[src/rtl/unit_pkg.sv]
// unit_pkg: shared FSM state type and sizing helpers for the unit_nxm binary-weight layer.
package unit_pkg;

    typedef enum logic [1:0] {
        ST_IDLE,
        ST_FWD,
        ST_BWD,
        ST_SCAN
    } state_e;

    function automatic int unsigned max3(input int unsigned a, input int unsigned b,
                                         input int unsigned c);
        int unsigned m;
        m = a;
        if (b > m) m = b;
        if (c > m) m = c;
        return m;
    endfunction

    // Step counter width; the scan pass is the longest, so it sets the bound.
    function automatic int unsigned cnt_width(input int unsigned n_in, input int unsigned n_out);
        int unsigned w;
        w = $clog2(max3(n_in, n_out, n_in * n_out));
        return (w < 1) ? 1 : w;
    endfunction

endpackage

[src/rtl/unit_vote.sv]
// unit_vote: masked XNOR popcount compared against half of n_i; an exact tie takes osc_i.
module unit_vote #(
    parameter int unsigned W = 3
) (
    input  logic [W-1:0]             a_i,
    input  logic [W-1:0]             b_i,
    input  logic [W-1:0]             mask_i,
    input  logic [$clog2(W+1)-1:0]   n_i,
    input  logic                     osc_i,
    output logic                     vote_o
);
    localparam int unsigned NW = $clog2(W + 1);

    logic [NW-1:0] cnt;
    logic [NW:0]   twice;
    logic [NW:0]   n_ext;

    always_comb begin
        cnt = '0;
        for (int unsigned k = 0; k < W; k++) begin
            if (mask_i[k] && (a_i[k] == b_i[k])) cnt = cnt + NW'(1);
        end
        twice = {cnt, 1'b0};
        n_ext = {1'b0, n_i};
        if (twice > n_ext)      vote_o = 1'b1;
        else if (twice < n_ext) vote_o = 1'b0;
        else                    vote_o = osc_i;
    end
endmodule

[src/rtl/unit_nxm.sv]
// unit_nxm: binary-weight N_IN x N_OUT layer; serial forward/backward majority votes and weight scan.
// Define UNIT_WEIGHT_UPDATE_EN to enable oscillator-gated weight learning during backward passes.
module unit_nxm
    import unit_pkg::*;
#(
    parameter int unsigned           N_IN   = 3,
    parameter int unsigned           N_OUT  = 3,
    parameter logic [N_IN*N_OUT-1:0] W_INIT = '0
) (
    input  logic              clk_in,
    input  logic              rst_in,
    input  logic              oscillator,
    input  logic              fd_prop,
    input  logic              bk_prop,
    input  logic              scan_start,
    input  logic [N_IN-1:0]   fin,
    input  logic [N_OUT-1:0]  bin,
    output logic [N_OUT-1:0]  fout,
    output logic [N_IN-1:0]   bout,
    output logic              busy,
    output logic              done,
    output logic              control_out,
    output logic              control_valid
);
    localparam int unsigned NW  = N_IN * N_OUT;
    localparam int unsigned CW  = cnt_width(N_IN, N_OUT);
    localparam int unsigned VW  = (N_IN > N_OUT) ? N_IN : N_OUT;
    localparam int unsigned VNW = $clog2(VW + 1);

    state_e            state_q, state_d;
    logic [CW-1:0]     cnt_q, cnt_d;
    logic [N_IN-1:0]   fin_q, fin_d;
    logic [N_OUT-1:0]  bin_q, bin_d;
    logic [N_OUT-1:0]  facc_q, facc_d;
    logic [N_IN-1:0]   bacc_q, bacc_d;
    logic [N_OUT-1:0]  fout_q, fout_d;
    logic [N_IN-1:0]   bout_q, bout_d;
    logic              done_q, done_d;
    logic [NW-1:0]     w_q, w_d;

    logic [VW-1:0]     va, vb, vmask;
    logic [VNW-1:0]    vn;
    logic              vote;
    logic              scan_bit;

    // One voter serves both directions: FWD compares fin_q with row j, BWD compares bin_q with column i.
    always_comb begin
        va       = '0;
        vb       = '0;
        vmask    = '0;
        vn       = '0;
        scan_bit = 1'b0;
        case (state_q)
            ST_FWD: begin
                vn = VNW'(N_IN);
                for (int unsigned i = 0; i < N_IN; i++) begin
                    va[i]    = fin_q[i];
                    vmask[i] = 1'b1;
                    for (int unsigned j = 0; j < N_OUT; j++) begin
                        if (cnt_q == CW'(j)) vb[i] = w_q[j*N_IN+i];
                    end
                end
            end
            ST_BWD: begin
                vn = VNW'(N_OUT);
                for (int unsigned j = 0; j < N_OUT; j++) begin
                    va[j]    = bin_q[j];
                    vmask[j] = 1'b1;
                    for (int unsigned i = 0; i < N_IN; i++) begin
                        if (cnt_q == CW'(i)) vb[j] = w_q[j*N_IN+i];
                    end
                end
            end
            ST_SCAN: begin
                for (int unsigned k = 0; k < NW; k++) begin
                    if (cnt_q == CW'(k)) scan_bit = w_q[k];
                end
            end
            default: ;
        endcase
    end

    unit_vote #(.W(VW)) u_vote (
        .a_i    (va),
        .b_i    (vb),
        .mask_i (vmask),
        .n_i    (vn),
        .osc_i  (oscillator),
        .vote_o (vote)
    );

    always_comb begin
        state_d = state_q;
        cnt_d   = cnt_q;
        fin_d   = fin_q;
        bin_d   = bin_q;
        facc_d  = facc_q;
        bacc_d  = bacc_q;
        fout_d  = fout_q;
        bout_d  = bout_q;
        done_d  = 1'b0;
        w_d     = w_q;
        case (state_q)
            ST_IDLE: begin
                cnt_d = '0;
                if (fd_prop) begin
                    fin_d   = fin;
                    state_d = ST_FWD;
                end else if (bk_prop) begin
                    bin_d   = bin;
                    state_d = ST_BWD;
                end else if (scan_start) begin
                    state_d = ST_SCAN;
                end
            end
            ST_FWD: begin
                for (int unsigned j = 0; j < N_OUT; j++) begin
                    if (cnt_q == CW'(j)) facc_d[j] = vote;
                end
                if (cnt_q == CW'(N_OUT - 1)) begin
                    fout_d  = facc_d;
                    done_d  = 1'b1;
                    cnt_d   = '0;
                    state_d = ST_IDLE;
                end else begin
                    cnt_d = cnt_q + CW'(1);
                end
            end
            ST_BWD: begin
                for (int unsigned i = 0; i < N_IN; i++) begin
                    if (cnt_q == CW'(i)) bacc_d[i] = vote;
                end
`ifdef UNIT_WEIGHT_UPDATE_EN
                // Only column i is written at step i, so later votes still see their pre-write column.
                if (oscillator) begin
                    for (int unsigned j = 0; j < N_OUT; j++) begin
                        for (int unsigned i = 0; i < N_IN; i++) begin
                            if (cnt_q == CW'(i)) w_d[j*N_IN+i] = ~(fin_q[i] ^ bin_q[j]);
                        end
                    end
                end
`endif
                if (cnt_q == CW'(N_IN - 1)) begin
                    bout_d  = bacc_d;
                    done_d  = 1'b1;
                    cnt_d   = '0;
                    state_d = ST_IDLE;
                end else begin
                    cnt_d = cnt_q + CW'(1);
                end
            end
            ST_SCAN: begin
                if (cnt_q == CW'(NW - 1)) begin
                    cnt_d   = '0;
                    state_d = ST_IDLE;
                end else begin
                    cnt_d = cnt_q + CW'(1);
                end
            end
            default: begin
                cnt_d   = '0;
                state_d = ST_IDLE;
            end
        endcase
    end

    always_ff @(posedge clk_in) begin
        if (rst_in) begin
            state_q <= ST_IDLE;
            cnt_q   <= '0;
            fin_q   <= '0;
            bin_q   <= '0;
            facc_q  <= '0;
            bacc_q  <= '0;
            fout_q  <= '0;
            bout_q  <= '0;
            done_q  <= 1'b0;
            w_q     <= W_INIT;
        end else begin
            state_q <= state_d;
            cnt_q   <= cnt_d;
            fin_q   <= fin_d;
            bin_q   <= bin_d;
            facc_q  <= facc_d;
            bacc_q  <= bacc_d;
            fout_q  <= fout_d;
            bout_q  <= bout_d;
            done_q  <= done_d;
            w_q     <= w_d;
        end
    end

    assign fout          = fout_q;
    assign bout          = bout_q;
    assign done          = done_q;
    assign busy          = (state_q != ST_IDLE);
    assign control_valid = (state_q == ST_SCAN);
    assign control_out   = control_valid & scan_bit;

endmodule

[config.mk]
export PLATFORM = ihp-sg13g2
export DESIGN_NAME = unit_nxm
export DESIGN_NICKNAME = d
export VERILOG_FILES = /design/src/rtl/unit_pkg.sv /design/src/rtl/unit_vote.sv /design/src/rtl/unit_nxm.sv
export SDC_FILE = /design/constraint.sdc
export NUM_CORES = 1
export LEC_CHECK = 0
export BUFFER_PORTS_ARGS = -buffer_cell sg13g2_buf_2
export CORE_MARGIN = 20
export CORE_UTILIZATION = 35
export DETAILED_ROUTE_END_ITERATION = 8
export GPL_ROUTABILITY_DRIVEN = 0
export GPL_TIMING_DRIVEN = 0
export HOLD_SLACK_MARGIN = 0.06
export PLACE_DENSITY = 0.51
export REMOVE_ABC_BUFFERS = 1
export SYNTH_ARGS = -nofsm -noshare
export SYNTH_HDL_FRONTEND = slang
export SYNTH_HIERARCHICAL = 1
export SYNTH_SLANG_ARGS = --single-unit
[constraint.sdc]
create_clock -name clk_in -period 2.8 [get_ports clk_in]
set_input_delay 0.56 -clock clk_in [delete_from_list [all_inputs] [get_ports clk_in]]
set_output_delay 0.56 -clock clk_in [all_outputs]
set_load 0.02 [all_outputs]
After elaboration in Yosys (flattened, before gate mapping)
Index checks and enable logic that the tools add are counted.

storage, ports and cells
  flip-flop bits (word level) = 25
  input port bits = 12
  logic and storage cells = 65

cells by class
  $add $sub $neg = 3
  $lt $le $gt $ge = 2
  eq/ne operators = 9
  muxes and demuxes = 24
  bitwise operators = 5
  reductions and logical operators = 13

operators with widths
  kind                                                             count
  2-bit 2-to-1 mux                                                 8
  4-bit one-hot mux with 3 select lines                            1
  1-bit 2-to-1 mux                                                 10
  4-bit 2-to-1 mux                                                 2
  2-bit one-hot mux with 3 select lines                            1
  3-bit one-hot mux with 2 select lines                            1
  2-bit AND reduction                                              3
  3-bit AND reduction                                              2
  1-bit inverter                                                   5
  4-bit by 1-bit adder with 4-bit output, second input constant    1
  2-bit == test, second input constant                             2
  4-bit by 1-bit == test with 1-bit output, second input constant  1
  4-bit by 2-bit == test with 1-bit output, second input constant  1
  4-bit == test, second input constant                             1
  4-bit zero test                                                  1
  2-bit by 1-bit != test with 1-bit output, second input constant  2
  4-bit != test, second input constant                             1
  2-bit OR reduction                                               2
  3-bit by 2-bit greater-than comparator with 1-bit output         1
  1-bit logical AND                                                3
  3-bit by 2-bit less-than comparator with 1-bit output            1
  3-bit 2-to-1 mux                                                 1
  1-bit by 1-bit adder with 2-bit output, second input constant    1
  2-bit by 1-bit adder with 2-bit output, second input constant    1
  3 further kinds                                                  3

Depth between registers and ports, before layout
Gate-level depths: netlist (run 1).

  depth after elaboration = 13
  gate-level depth with buffers = 9
  depth with buffers taken out = 9

Modules after synthesis
Netlist (run 1), hierarchy kept.

by module, submodules not included
  module     times used  cells each  area an instance (um2)
  unit_nxm   1           128         2,115.4
  unit_vote  1           12          134.2

Worst setup path after synthesis (run 1)
Ideal clock, no wire load.

  kind = flip-flop to flip-flop
  start = reg state_q[1]
  end = reg bacc_q[1]
  setup time = 0.122 ns
  arrival time = 1.170 ns
  path slack = 1.508 ns
  cell stages (with the launch flop) = 10
  path buffers = 0
  period minus slack after synthesis = 1.292 ns
  path through = dfrbpq_1 > nor2b_2 > a22oi_1 > inv_1 > xnor2_1 > a22oi_1 > nand3_1 > and4_1 > mux2_1 > nor2b_1

on the way
  elaborated cells on any way between the ends = 22

RTL lines
  item                                                                              RTL line         text
  start, declared                                                                   unit_nxm.sv:30   state_e state_q, state_d;
  start signal, assigned                                                            unit_nxm.sv:180  state_q <= state_d;
  2-bit == test / 2-bit by 1-bit == test with 1-bit output (equally long branches)  unit_nxm.sv:53   case (state_q)
  3-bit one-hot mux with 2 select lines (*)                                         unit_nxm.sv:53
  net va[1]                                                                         unit_nxm.sv:41   logic [VW-1:0] va, vb, vmask;
  1-bit inverter (*)                                                                -
  1-bit logical AND (*)                                                             unit_vote.sv:21  if (mask_i[k] && (a_i[k] == b_i[k])) cnt = cnt + NW'(1);
  2-bit 2-to-1 mux (*)                                                              unit_vote.sv:21
  2-bit by 1-bit adder with 2-bit output                                            unit_vote.sv:21
  2-bit 2-to-1 mux (*)                                                              unit_vote.sv:21
  3-bit by 2-bit less-than comparator with 1-bit output                             unit_vote.sv:26  else if (twice < n_ext) vote_o = 1'b0;
  1-bit 2-to-1 mux                                                                  unit_vote.sv:26
  1-bit 2-to-1 mux (*)                                                              unit_vote.sv:25  if (twice > n_ext) vote_o = 1'b1;
  net vote                                                                          unit_nxm.sv:43   logic vote;
  1-bit 2-to-1 mux (*)                                                              unit_nxm.sv:131  if (cnt_q == CW'(i)) bacc_d[i] = vote;
  end signal, assigned                                                              unit_nxm.sv:174  bacc_q <= '0;
  end signal, assigned                                                              unit_nxm.sv:185  bacc_q <= bacc_d;
  end, declared                                                                     unit_nxm.sv:35   logic [N_IN-1:0] bacc_q, bacc_d;

The timed path passes the listed nets; every way through them passes the cells marked *.
A chain may end at the register's enable or synchronous reset.

Final worst setup path (run 1)
  start = reg state_q[1]
  end = reg bacc_q[1]

on the way
  longest elaborated chain between the ends = 13
  elaborated cells on any way between the ends = 22

RTL lines
  item                                                                              RTL line
  2-bit == test / 2-bit by 1-bit == test with 1-bit output (equally long branches)  unit_nxm.sv:53
  2-bit OR reduction (no line) (*)                                                  -
  3-bit 2-to-1 mux (*)                                                              unit_nxm.sv:53
  net vmask[0]                                                                      unit_nxm.sv:41
  1-bit logical AND (*)                                                             unit_vote.sv:21
  1-bit 2-to-1 mux (*)                                                              unit_vote.sv:21
  1-bit by 1-bit adder with 2-bit output                                            unit_vote.sv:21
  2-bit 2-to-1 mux (*)                                                              unit_vote.sv:21
  2-bit by 1-bit adder with 2-bit output                                            unit_vote.sv:21
  2-bit 2-to-1 mux (*)                                                              unit_vote.sv:21
  3-bit by 2-bit less-than comparator with 1-bit output                             unit_vote.sv:26
  1-bit 2-to-1 mux                                                                  unit_vote.sv:26
  1-bit 2-to-1 mux (*)                                                              unit_vote.sv:25
  net vote                                                                          unit_nxm.sv:43
  1-bit 2-to-1 mux (*)                                                              unit_nxm.sv:131

Marks and branches as above.

==> flow_results.xml, run 1 <==
<?xml version="1.0" encoding="UTF-8"?>
<metrics>
  <group name="layout">
    <metric name="final_cell_area" unit="um2">2720</metric>
    <metric name="nNetsFinal" unit="">208</metric>
    <metric name="area.sequential" unit="um2">1130</metric>
    <metric name="post_route_cells_drive_above_1_share" unit="">0.164</metric>
    <metric name="fillCellCount" unit="">377</metric>
    <metric name="area.growth.synth_to_final" unit="%">20.9</metric>
    <metric name="n_antenna_cell" unit="">0</metric>
    <metric name="layoutNonFillerInstCount" unit="">195</metric>
    <metric name="multi_input_comb_area" unit="um2">1050</metric>
  </group>
  <group name="placement">
    <metric name="dp_slack" unit="ps">1150</metric>
    <metric name="dpl.hpwl" unit="um">2940</metric>
    <metric name="place_inst" unit="">189</metric>
    <metric name="placement.cell_area" unit="um2">2640</metric>
    <metric name="placement.io_buffers" unit="">20</metric>
  </group>
  <group name="sta">
    <metric name="max_freq" unit="GHz">0.602</metric>
    <metric name="rel_slew_slack" unit="">0.849</metric>
    <metric name="fin_crit_sh" unit="">0.594</metric>
    <metric name="drv_fanout" unit="">0</metric>
    <metric name="final.setup.worst_slack" unit="ps">1140</metric>
    <metric name="finalClockSkew" unit="ps">4.34</metric>
    <metric name="period_needed" unit="ps">1660</metric>
    <metric name="setup_viol" unit="">0</metric>
    <metric name="totalNegativeSetupSlack" unit="ps">0</metric>
    <metric name="final-hold-violation-count" unit="">0</metric>
    <metric name="drv_slew" unit="">0</metric>
    <metric name="grt_setup_unrepaired" unit="">no</metric>
    <metric name="tightest_slew" unit="ps">379</metric>
  </group>
  <group name="logic_synthesis">
    <metric name="synth.ff_latch_count" unit="">23</metric>
    <metric name="seq_area_frac_synth" unit="">0.501</metric>
    <metric name="synthesis.instances" unit="">140</metric>
    <metric name="netlist_area" unit="um2">2250</metric>
    <metric name="yosys_warnings" unit="">4</metric>
    <metric name="avgSynthCellArea" unit="um2">16.1</metric>
    <metric name="post_synth_num_cell_types" unit="">26</metric>
  </group>
  <group name="power_and_ir_drop">
    <metric name="p_leak" unit="uW">0.215</metric>
    <metric name="peak_ir_drop_on_the_vdd_network" unit="V">0.00253</metric>
    <metric name="cellPowerDensity" unit="nW/um2">277</metric>
    <metric name="finalPower" unit="uW">753</metric>
  </group>
  <group name="grt">
    <metric name="grt_pass1_vias" unit="">1082</metric>
    <metric name="maximum_number_of_pins_on_one_net_before_global_route_repair" unit="">9</metric>
    <metric name="grt_first_pass_wirelength" unit="um">6060</metric>
    <metric name="antenna_violations_before_repair" unit="">0</metric>
    <metric name="globalRoute.totalOverflow" unit="">0</metric>
    <metric name="global_route.usage.total" unit="">0.0385</metric>
  </group>
  <group name="critical_path">
    <metric name="timing.critical_path.from_type" unit="">flip-flop</metric>
    <metric name="crit_path_max_fanout" unit="">8</metric>
    <metric name="crit_path_end_kind" unit="">flip-flop</metric>
    <metric name="timing.critical_path.required" unit="ps">2870</metric>
    <metric name="worst-setup-path-type" unit="">flip-flop to flip-flop</metric>
    <metric name="cp.arrival" unit="ps">1730</metric>
  </group>
  <group name="min_path">
    <metric name="hold_path_class" unit="">flip-flop to flip-flop</metric>
  </group>
  <group name="status">
    <metric name="status" unit="">finished, final reports clean</metric>
  </group>
  <group name="routing">
    <metric name="routedWlPerCell" unit="um">19.5</metric>
    <metric name="detail_route.drc_violations" unit="">0</metric>
    <metric name="final_antenna_violating_net_count" unit="">0</metric>
    <metric name="count_of_routing_violations_after_the_opening_detailed_route_iteration" unit="">35</metric>
    <metric name="number_of_vias_per_cell_after_detailed_routing" unit="">5.32</metric>
    <metric name="routed_wirelength" unit="um">3800</metric>
    <metric name="drtPass1Iterations" unit="">4</metric>
    <metric name="route.vias.total" unit="">1038</metric>
  </group>
  <group name="cts">
    <metric name="cts.htree.levels" unit="">2</metric>
    <metric name="cts_buffers" unit="">5</metric>
    <metric name="cts_max_path_buffers" unit="">2</metric>
    <metric name="post_cts.resized_instances" unit="">0</metric>
    <metric name="postCtsSetupRepairBufs" unit="">0</metric>
    <metric name="cell_chosen_for_the_clock_root" unit="">sg13g2_buf_4</metric>
    <metric name="tritoncts_clock_tree" unit="">built</metric>
    <metric name="clkSinkCount" unit="">23</metric>
    <metric name="hold_buffers" unit="">0</metric>
    <metric name="worstSkewPairLatency" unit="ps">190</metric>
    <metric name="clk_pin_slew" unit="ps">50</metric>
  </group>
  <group name="die">
    <metric name="initial_core_util" unit="">0.373</metric>
    <metric name="design.core.area" unit="um2">6020</metric>
    <metric name="design.portCount" unit="">22</metric>
    <metric name="die_area" unit="um2">14400</metric>
    <metric name="tapCellCount" unit="">0</metric>
    <metric name="floorplan.rows" unit="">20</metric>
    <metric name="die_width" unit="um">120</metric>
    <metric name="die_h" unit="um">120</metric>
  </group>
  <group name="run">
    <metric name="drv.max_cap_violation_count" unit="">0</metric>
  </group>
</metrics>
-- synthesized netlist by cell type --
| library cell | count | area (um2) |
|---|---|---|
| sg13g2_a21oi_1 | 14 | 127 |
| sg13g2_and2_1 | 1 | 9.07 |
| sg13g2_xor2_1 | 1 | 14.5 |
| sg13g2_nor2_1 | 3 | 21.8 |
| sg13g2_or4_2 | 1 | 16.3 |
| sg13g2_nand4_1 | 4 | 43.5 |
| sg13g2_nor2b_2 | 3 | 38.1 |
| sg13g2_nand2b_1 | 4 | 36.3 |
| sg13g2_tielo | 1 | 7.26 |
| sg13g2_nor3_1 | 3 | 27.2 |
| sg13g2_or2_2 | 1 | 10.9 |
| sg13g2_xnor2_1 | 3 | 43.5 |
| sg13g2_or2_1 | 3 | 27.2 |
| sg13g2_o21ai_1 | 3 | 27.2 |
| sg13g2_dfrbpq_1 | 23 | 1130 |
| sg13g2_a22oi_1 | 5 | 54.2 |
| sg13g2_buf_1 | 4 | 29.0 |
| sg13g2_nor2b_1 | 11 | 99.8 |
| sg13g2_and4_1 | 2 | 29.0 |
| sg13g2_mux2_1 | 6 | 109 |
| sg13g2_nor4_1 | 2 | 21.8 |
| sg13g2_nand2_1 | 19 | 138 |
| sg13g2_nor2_2 | 2 | 21.8 |
| sg13g2_inv_1 | 5 | 27.2 |
| sg13g2_nand3_1 | 15 | 136 |
| sg13g2_tiehi | 1 | 7.26 |
-- kinds of logic after synthesis --
logic type / after synthesis / synth area share
mux: 6 / 0.0484
other cells: 2 / 0.00645
buf+inv: 9 / 0.0250
simple gates: 74 / 0.301
compound gates: 22 / 0.0927
flops: 23 / 0.501
xor+xnor: 4 / 0.0258
-- registers in the layout, summed over array words and instances (netlist names) --
name / count
fin_q: 3
facc_q: 2
fout: 3
bacc_q: 2
done: 1
bin_q: 3
state_q: 2
bout: 3
cnt_q: 4
-- stage by stage --
stage / util / hold WS, ps
final: 0.452 / 300
after global routing: 0.452 / 313
after CTS: 0.452 / 304
after detailed placement: 0.439 / 291
after global placement: 0.429 / 288
after floorplan: - / 271
-- power breakdown --
part / internal (uW) / total (uW) / switching, uW
registers: 472 / 486 / 13.2
logic: 53.5 / 131 / 77.1
clock network: 66.9 / 137 / 69.8
-- path summary, 6_finish.rpt --
kind | startpoint | endpoint | slack (ps) | depth (start not counted)
worst min-delay path | facc_q[0] | facc_q[0] | 300 | 2
worst max register to register | state_q[1] | bacc_q[1] | 1140 | 9
worst min register to register | facc_q[0] | facc_q[0] | 300 | 2
worst max-delay path | state_q[1] | bacc_q[1] | 1140 | 9
-- cell usage in the layout (no fill, tap or decap), types with 5 or more instances in the layout --
cell type,count
sg13g2_buf_1,8
sg13g2_buf_2,20
sg13g2_dfrbpq_1,23
sg13g2_buf_4,5
sg13g2_nand2_1,19
sg13g2_a21oi_1,14
sg13g2_tiehi,23
sg13g2_a22oi_1,5
sg13g2_mux2_1,6
sg13g2_inv_1,6
sg13g2_nand3_1,15
sg13g2_nor2b_1,11
-- critical path, cell delays in order, from the launching register on --
cell and delay [ps]:
sg13g2_dfrbpq_1 260, sg13g2_nor2b_2 150, sg13g2_buf_1 170, sg13g2_or2_2 140
sg13g2_buf_1 140, sg13g2_nand4_1 140, sg13g2_nand4_1 80, sg13g2_and4_1 250
sg13g2_mux2_1 130, sg13g2_nor2b_1 80
-- layout make-up --
type                       count  area share
timing repair buffer          28      0.0881
sequential                    23       0.414
clock inverter                 1     0.00200
clock buffer                   5      0.0267
inverter                       5      0.0100
tie                           27      0.0720
multi-input combinational    106       0.387
-- per-layer routing --
| layer | vias up | wire (um) | GRT usage |
|---|---|---|---|
| Metal5 | - | 0 | 0 |
| Metal4 | 0 | 89 | 0.00201 |
| Metal3 | 14 | 1910 | 0.0693 |
| Metal2 | 440 | 1800 | 0.0843 |
| Metal1 | 584 | - | - |
Power figures use the tool's default switching activity.
==> inputs of run 2 (changes only) <==
- PLACE_DENSITY: 0.51 -> 0.53
- clock period: 2.8 -> 1.45 ns (I/O delays scaled with it)
==> flow_results.xml, run 2 (synthesized netlist as in run 1, its figures left out) <==
<?xml version="1.0" encoding="UTF-8"?>
<metrics>
  <group name="power_and_ir_drop">
    <metric name="seq_power_share" unit="">0.621</metric>
    <metric name="power_switching" unit="uW">324</metric>
    <metric name="power_report.internal_total" unit="uW">1180</metric>
    <metric name="switching_share" unit="">0.215</metric>
    <metric name="p_leak" unit="uW">0.210</metric>
    <metric name="share_clk_of_total_power" unit="">0.177</metric>
    <metric name="comb_power_share" unit="">0.201</metric>
    <metric name="finalPower" unit="uW">1510</metric>
    <metric name="peak_ir_drop_on_the_vdd_network" unit="V">0.00398</metric>
    <metric name="cellPowerDensity" unit="nW/um2">532</metric>
  </group>
  <group name="layout">
    <metric name="post_route_cells_drive_above_1_share" unit="">0.185</metric>
    <metric name="fillCellCount" unit="">371</metric>
    <metric name="top_register" unit="">cnt_q</metric>
    <metric name="area.sequential" unit="um2">1130</metric>
    <metric name="layoutNonFillerInstCount" unit="">205</metric>
    <metric name="area.growth.synth_to_final" unit="%">25.9</metric>
    <metric name="n_antenna_cell" unit="">0</metric>
    <metric name="nNetsFinal" unit="">218</metric>
    <metric name="max_reg_flops" unit="">4</metric>
    <metric name="final_cell_area" unit="um2">2830</metric>
    <metric name="commonest_cells_after_routing_fill_and_taps_aside" unit="">sg13g2_tiehi (23), sg13g2_dfrbpq_1 (21), sg13g2_buf_2 (21)</metric>
    <metric name="layout_commonest_cell" unit="">sg13g2_tiehi</metric>
    <metric name="multi_input_comb_area" unit="um2">1050</metric>
  </group>
  <group name="sta">
    <metric name="finalClockSkew" unit="ps">3.37</metric>
    <metric name="tightest_slew" unit="ps">368</metric>
    <metric name="grt_setup_unrepaired" unit="">yes</metric>
    <metric name="max_freq" unit="GHz">0.721</metric>
    <metric name="drv_fanout" unit="">0</metric>
    <metric name="fin_crit_sh" unit="">0.957</metric>
    <metric name="setup_viol" unit="">0</metric>
    <metric name="drv_slew" unit="">0</metric>
    <metric name="final-hold-violation-count" unit="">0</metric>
    <metric name="period_needed" unit="ps">1390</metric>
    <metric name="totalNegativeSetupSlack" unit="ps">0</metric>
    <metric name="rel_slew_slack" unit="">0.853</metric>
    <metric name="final.setup.worst_slack" unit="ps">62.5</metric>
  </group>
  <group name="routing">
    <metric name="detail_route.drc_violations" unit="">0</metric>
    <metric name="route.metal4.wl" unit="um">98</metric>
    <metric name="routed_wirelength" unit="um">3950</metric>
    <metric name="count_of_routing_violations_after_the_opening_detailed_route_iteration" unit="">65</metric>
    <metric name="drtPass1Iterations" unit="">4</metric>
    <metric name="route.vias.total" unit="">1077</metric>
    <metric name="wl_metal2" unit="um">2060</metric>
    <metric name="dr_wl_metal3" unit="um">1770</metric>
    <metric name="routedWlPerCell" unit="um">19.2</metric>
    <metric name="number_of_vias_per_cell_after_detailed_routing" unit="">5.25</metric>
    <metric name="final_antenna_violating_net_count" unit="">0</metric>
  </group>
  <group name="grt">
    <metric name="antenna_violations_before_repair" unit="">0</metric>
    <metric name="globalRoute.totalOverflow" unit="">0</metric>
    <metric name="grt_pass1_vias" unit="">1036</metric>
    <metric name="global_route.usage.total" unit="">0.0393</metric>
    <metric name="grt_first_pass_wirelength" unit="um">6160</metric>
    <metric name="maximum_number_of_pins_on_one_net_before_global_route_repair" unit="">9</metric>
  </group>
  <group name="die">
    <metric name="die_area" unit="um2">14400</metric>
    <metric name="initial_core_util" unit="">0.373</metric>
    <metric name="die_h" unit="um">120</metric>
    <metric name="design.portCount" unit="">22</metric>
    <metric name="tapCellCount" unit="">0</metric>
    <metric name="design.core.area" unit="um2">6020</metric>
    <metric name="floorplan.rows" unit="">20</metric>
    <metric name="die_width" unit="um">120</metric>
  </group>
  <group name="cts">
    <metric name="tritoncts_clock_tree" unit="">built</metric>
    <metric name="cts.htree.levels" unit="">2</metric>
    <metric name="cts_max_path_buffers" unit="">2</metric>
    <metric name="cts_buffers" unit="">5</metric>
    <metric name="worstSkewPairLatency" unit="ps">190</metric>
    <metric name="clkSinkCount" unit="">23</metric>
    <metric name="clk_pin_slew" unit="ps">50</metric>
    <metric name="cell_chosen_for_the_clock_root" unit="">sg13g2_buf_4</metric>
  </group>
  <group name="critical_path">
    <metric name="crit_path_max_fanout" unit="">7</metric>
    <metric name="timing.critical_path.from_type" unit="">flip-flop</metric>
    <metric name="setup.reg_to_reg.worst_slack" unit="ps">60</metric>
    <metric name="timing.critical_path.required" unit="ps">1520</metric>
    <metric name="worst-r2r-cell-count" unit="">10</metric>
    <metric name="worst-setup-path-type" unit="">flip-flop to flip-flop</metric>
    <metric name="crit_path_end_kind" unit="">flip-flop</metric>
    <metric name="cp.arrival" unit="ps">1450</metric>
  </group>
  <group name="placement">
    <metric name="placement.io_buffers" unit="">20</metric>
    <metric name="dpl.hpwl" unit="um">3080</metric>
    <metric name="dp_slack" unit="ps">-197</metric>
    <metric name="placement.cell_area" unit="um2">2640</metric>
    <metric name="place_inst" unit="">189</metric>
  </group>
  <group name="status">
    <metric name="status" unit="">finished, final reports clean</metric>
  </group>
  <group name="run">
    <metric name="drv.max_cap_violation_count" unit="">0</metric>
  </group>
  <group name="min_path">
    <metric name="worst_hold_path.num_cells" unit="">3</metric>
    <metric name="hold_path_class" unit="">input pin to flip-flop</metric>
  </group>
</metrics>
-- run 2: cell types whose count changed in the layout (fill, tap and decap cells not counted), sizes merged --
| cell | delta |
|---|---|
| buf | +10 |
-- run 2: cell type report --
type | instances | area share
multi-input combinational | 106 | 0.372
sequential | 23 | 0.399
inverter | 5 | 0.00961
timing repair buffer | 38 | 0.122
clock inverter | 1 | 0.00192
clock buffer | 5 | 0.0256
tie | 27 | 0.0692
-- run 2: power by group through the flow --
stage / registers, uW / logic [uW] / clock network [uW]
after detailed placement: 951 / 253 / 0
after global routing: 939 / 338 / 302
after CTS: 941 / 264 / 283
final: 936 / 303 / 267
after global placement: 951 / 229 / 0
after floorplan: 944 / 176 / 0
-- run 2: routing by layer --
metal	track usage	vias to the layer above	part of all wire
Metal3	0.0676	23	0.45
Metal5	0	-	0.0035
Metal1	-	614	-
Metal2	0.0923	437	0.52
Metal4	0	3	0.025
-- run 2: worst paths after layout --
| kind | end | startpoint |
|---|---|---|
| setup / recovery | fout[2] | state_q[1] |
| hold / removal | fin_q[0] | fin[0] |
| setup reg to reg | fout[2] | state_q[1] |
| hold reg to reg | bout[2] | bout[2] |
-- run 2: timing repair --
action | 4_1_cts | 5_1_grt
setup buffers | 0 | 10
endpoints found under the setup margin | 6 | 6
resized for setup | 7 | 3
hold buffers | 0 | 0
pin swaps | 1 | 5
-- run 2: metrics by stage --
| stage | utilization | hold slack (ps) |
|---|---|---|
| 2_1_floorplan | - | 271 |
| 3_3_place_gp | 0.429 | 287 |
| 3_5_place_dp | 0.439 | 291 |
| 4_1_cts | 0.454 | 260 |
| 5_1_grt | 0.470 | 260 |
| 6_report | 0.470 | 268 |
-- run 2: critical path, stage by stage (launching register included) --
cell and delay [ps]:
sg13g2_dfrbpq_2 210, sg13g2_nor2b_2 100, sg13g2_buf_8 80, sg13g2_a22oi_1 80, sg13g2_inv_1 50, sg13g2_xnor2_1 100
sg13g2_a22oi_1 130, sg13g2_nand3_1 70, sg13g2_and4_2 230, sg13g2_nand4_1 120, sg13g2_a21oi_1 80
==> inputs of run 3 (changes only) <==
- SETUP_SLACK_MARGIN: default -> 0.15
==> flow_results.xml, run 3 (synthesized netlist as in run 1, its figures left out) <==
<?xml version="1.0" encoding="UTF-8"?>
<metrics>
  <group name="grt">
    <metric name="grt_first_pass_wirelength" unit="um">6210</metric>
    <metric name="maximum_number_of_pins_on_one_net_before_global_route_repair" unit="">9</metric>
    <metric name="global_route.usage.total" unit="">0.0395</metric>
    <metric name="grt_pass1_vias" unit="">1045</metric>
    <metric name="globalRoute.totalOverflow" unit="">0</metric>
    <metric name="antenna_violations_before_repair" unit="">0</metric>
  </group>
  <group name="sta">
    <metric name="fin_crit_sh" unit="">0.948</metric>
    <metric name="grt_setup_unrepaired" unit="">yes</metric>
    <metric name="totalNegativeSetupSlack" unit="ps">0</metric>
    <metric name="period_needed" unit="ps">1380</metric>
    <metric name="final-hold-violation-count" unit="">0</metric>
    <metric name="final.hold.worst_slack" unit="ps">267</metric>
    <metric name="drv_slew" unit="">0</metric>
    <metric name="drv_fanout" unit="">0</metric>
    <metric name="rel_slew_slack" unit="">0.856</metric>
    <metric name="finalClockSkew" unit="ps">3.24</metric>
    <metric name="tightest_slew" unit="ps">362</metric>
    <metric name="max_freq" unit="GHz">0.727</metric>
    <metric name="setup_viol" unit="">0</metric>
  </group>
  <group name="layout">
    <metric name="top_register" unit="">cnt_q</metric>
    <metric name="final_core_util" unit="">0.464</metric>
    <metric name="nNetsFinal" unit="">213</metric>
    <metric name="commonest_cells_after_routing_fill_and_taps_aside" unit="">sg13g2_tiehi (23), sg13g2_dfrbpq_1 (21), sg13g2_buf_2 (21)</metric>
    <metric name="fillCellCount" unit="">375</metric>
    <metric name="layout_commonest_cell" unit="">sg13g2_tiehi</metric>
    <metric name="max_reg_flops" unit="">4</metric>
    <metric name="n_antenna_cell" unit="">0</metric>
    <metric name="area.growth.synth_to_final" unit="%">24.3</metric>
    <metric name="post_route_cells_drive_above_1_share" unit="">0.190</metric>
  </group>
  <group name="power_and_ir_drop">
    <metric name="peak_ir_drop_on_the_vdd_network" unit="V">0.00450</metric>
    <metric name="comb_power_share" unit="">0.196</metric>
    <metric name="switching_share" unit="">0.214</metric>
    <metric name="cellPowerDensity" unit="nW/um2">536</metric>
    <metric name="power_report.internal_total" unit="uW">1180</metric>
    <metric name="p_leak" unit="uW">0.212</metric>
    <metric name="finalPower" unit="uW">1500</metric>
    <metric name="seq_power_share" unit="">0.625</metric>
    <metric name="share_clk_of_total_power" unit="">0.179</metric>
    <metric name="power_switching" unit="uW">321</metric>
  </group>
  <group name="critical_path">
    <metric name="crit_path_end_kind" unit="">flip-flop</metric>
    <metric name="crit_path_max_fanout" unit="">8</metric>
    <metric name="timing.critical_path.mode_cell" unit="">sg13g2_nand4_1</metric>
    <metric name="cp.arrival" unit="ps">1440</metric>
    <metric name="regToRegStartpoint" unit="">state_q[1]</metric>
    <metric name="worst-r2r-cell-count" unit="">9</metric>
    <metric name="crit_path_max_cell_delay" unit="ps">240</metric>
    <metric name="worst-setup-path-type" unit="">flip-flop to flip-flop</metric>
    <metric name="setup.reg_to_reg.worst_slack" unit="ps">70</metric>
    <metric name="r2r_end" unit="">fout[2]</metric>
    <metric name="timing.critical_path.required" unit="ps">1520</metric>
    <metric name="timing.critical_path.from_type" unit="">flip-flop</metric>
    <metric name="timing.critical_path.slowest_stage_cell" unit="">sg13g2_and4_2</metric>
    <metric name="cp_cell_sequence" unit="">nor2b_2 &gt; buf_8 &gt; or2_2 &gt; buf_2 &gt; nand2b_1 &gt; nand4_1 &gt; and4_2 &gt; nand4_1 &gt; a21oi_1</metric>
  </group>
  <group name="status">
    <metric name="status" unit="">finished, final reports clean</metric>
  </group>
  <group name="placement">
    <metric name="placement.io_buffers" unit="">20</metric>
    <metric name="dpl.hpwl" unit="um">3080</metric>
  </group>
  <group name="cts">
    <metric name="cts_buffers" unit="">5</metric>
    <metric name="cts.htree.levels" unit="">2</metric>
    <metric name="worstSkewPairLatency" unit="ps">190</metric>
    <metric name="cts_max_path_buffers" unit="">2</metric>
    <metric name="tritoncts_clock_tree" unit="">built</metric>
    <metric name="clk_pin_slew" unit="ps">50</metric>
    <metric name="cell_chosen_for_the_clock_root" unit="">sg13g2_buf_4</metric>
    <metric name="clkSinkCount" unit="">23</metric>
  </group>
  <group name="die">
    <metric name="floorplan.rows" unit="">20</metric>
    <metric name="initial_core_util" unit="">0.373</metric>
    <metric name="die_h" unit="um">120</metric>
    <metric name="die_area" unit="um2">14400</metric>
    <metric name="design.core.area" unit="um2">6020</metric>
    <metric name="die_width" unit="um">120</metric>
    <metric name="tapCellCount" unit="">0</metric>
    <metric name="design.portCount" unit="">22</metric>
  </group>
  <group name="routing">
    <metric name="route.metal4.wl" unit="um">45</metric>
    <metric name="top_layer_used" unit="">Metal5</metric>
    <metric name="drtPass1Iterations" unit="">4</metric>
    <metric name="count_of_routing_violations_after_the_opening_detailed_route_iteration" unit="">52</metric>
    <metric name="route.vias.total" unit="">1051</metric>
    <metric name="routedWlPerCell" unit="um">19.4</metric>
    <metric name="detail_route.drc_violations" unit="">0</metric>
    <metric name="routed_wirelength" unit="um">3890</metric>
    <metric name="final_antenna_violating_net_count" unit="">0</metric>
    <metric name="number_of_vias_per_cell_after_detailed_routing" unit="">5.26</metric>
    <metric name="dr_wl_metal3" unit="um">1770</metric>
    <metric name="wl_metal2" unit="um">2060</metric>
  </group>
  <group name="min_path">
    <metric name="worst_hold_path.num_cells" unit="">3</metric>
    <metric name="worstHoldStart" unit="">fin[0]</metric>
    <metric name="hold_path_class" unit="">input pin to flip-flop</metric>
    <metric name="whs_endpoint" unit="">fin_q[0]</metric>
  </group>
  <group name="run">
    <metric name="drv.max_cap_violation_count" unit="">0</metric>
  </group>
</metrics>
## run 3: layout make-up
class	instances	area, um2	share of cell area
Sequential cell	23	1130	0.404
Clock buffer	5	72.6	0.0260
Timing Repair Buffer	33	310	0.111
Tie cell	27	196	0.0701
Multi-Input combinational cell	106	1050	0.377
Clock inverter	1	5.44	0.00195
Inverter	5	27.2	0.00973
## run 3: worst max path at each step
stage               start        end  slack (ps)  depth (start not counted)
2_1_floorplan  state_q[1]  bacc_q[1]         160                          9
3_3_place_gp   state_q[1]  facc_q[1]        -0.1                          9
3_5_place_dp   state_q[1]  bacc_q[1]        -200                          9
4_1_cts        state_q[1]    fout[2]          80                         10
5_1_grt        state_q[1]    bout[2]         -20                         10
6_report       state_q[1]    fout[2]          70                          9
## run 3: critical path: cells and delay by family (launching register included)
kind,cells,cell delay (ps)
DFF,1,200
buffers and inverters,2,190
AOI/OAI and AO/OA,1,80
and+or+nand+nor,6,770
## run 3: timing repair
item                                    in CTS  in global routing
hold buffers                                 0                  0
setup buffers                                4                  1
resized for setup                           10                  0
pin swaps                                    4                  6
endpoints found under the setup margin       6                  6
## run 3: power groups by stage
stage          clock [uW]  sequential (uW)  combinational, uW
2_1_floorplan           0              944                176
4_1_cts               283              936                291
3_3_place_gp            0              951                229
5_1_grt               302              939                327
3_5_place_dp            0              951                253
6_report              268              936                294
## run 3: stage by stage
stage / cell area (um2) / setup slack, ps / instances
floorplan: 2400 / 163 / 161
global placement: 2580 / -0.107 / 181
detailed placement: 2640 / -197 / 189
CTS: 2790 / 81.6 / 199
global route: 2800 / -19.6 / 200
finish: 2800 / 74.7 / 200
## run 3: layer usage
layer   track usage  vias up
Metal1            -      602
Metal2       0.0937      430
Metal3       0.0676       17
Metal4            0        2
Metal5            0        -
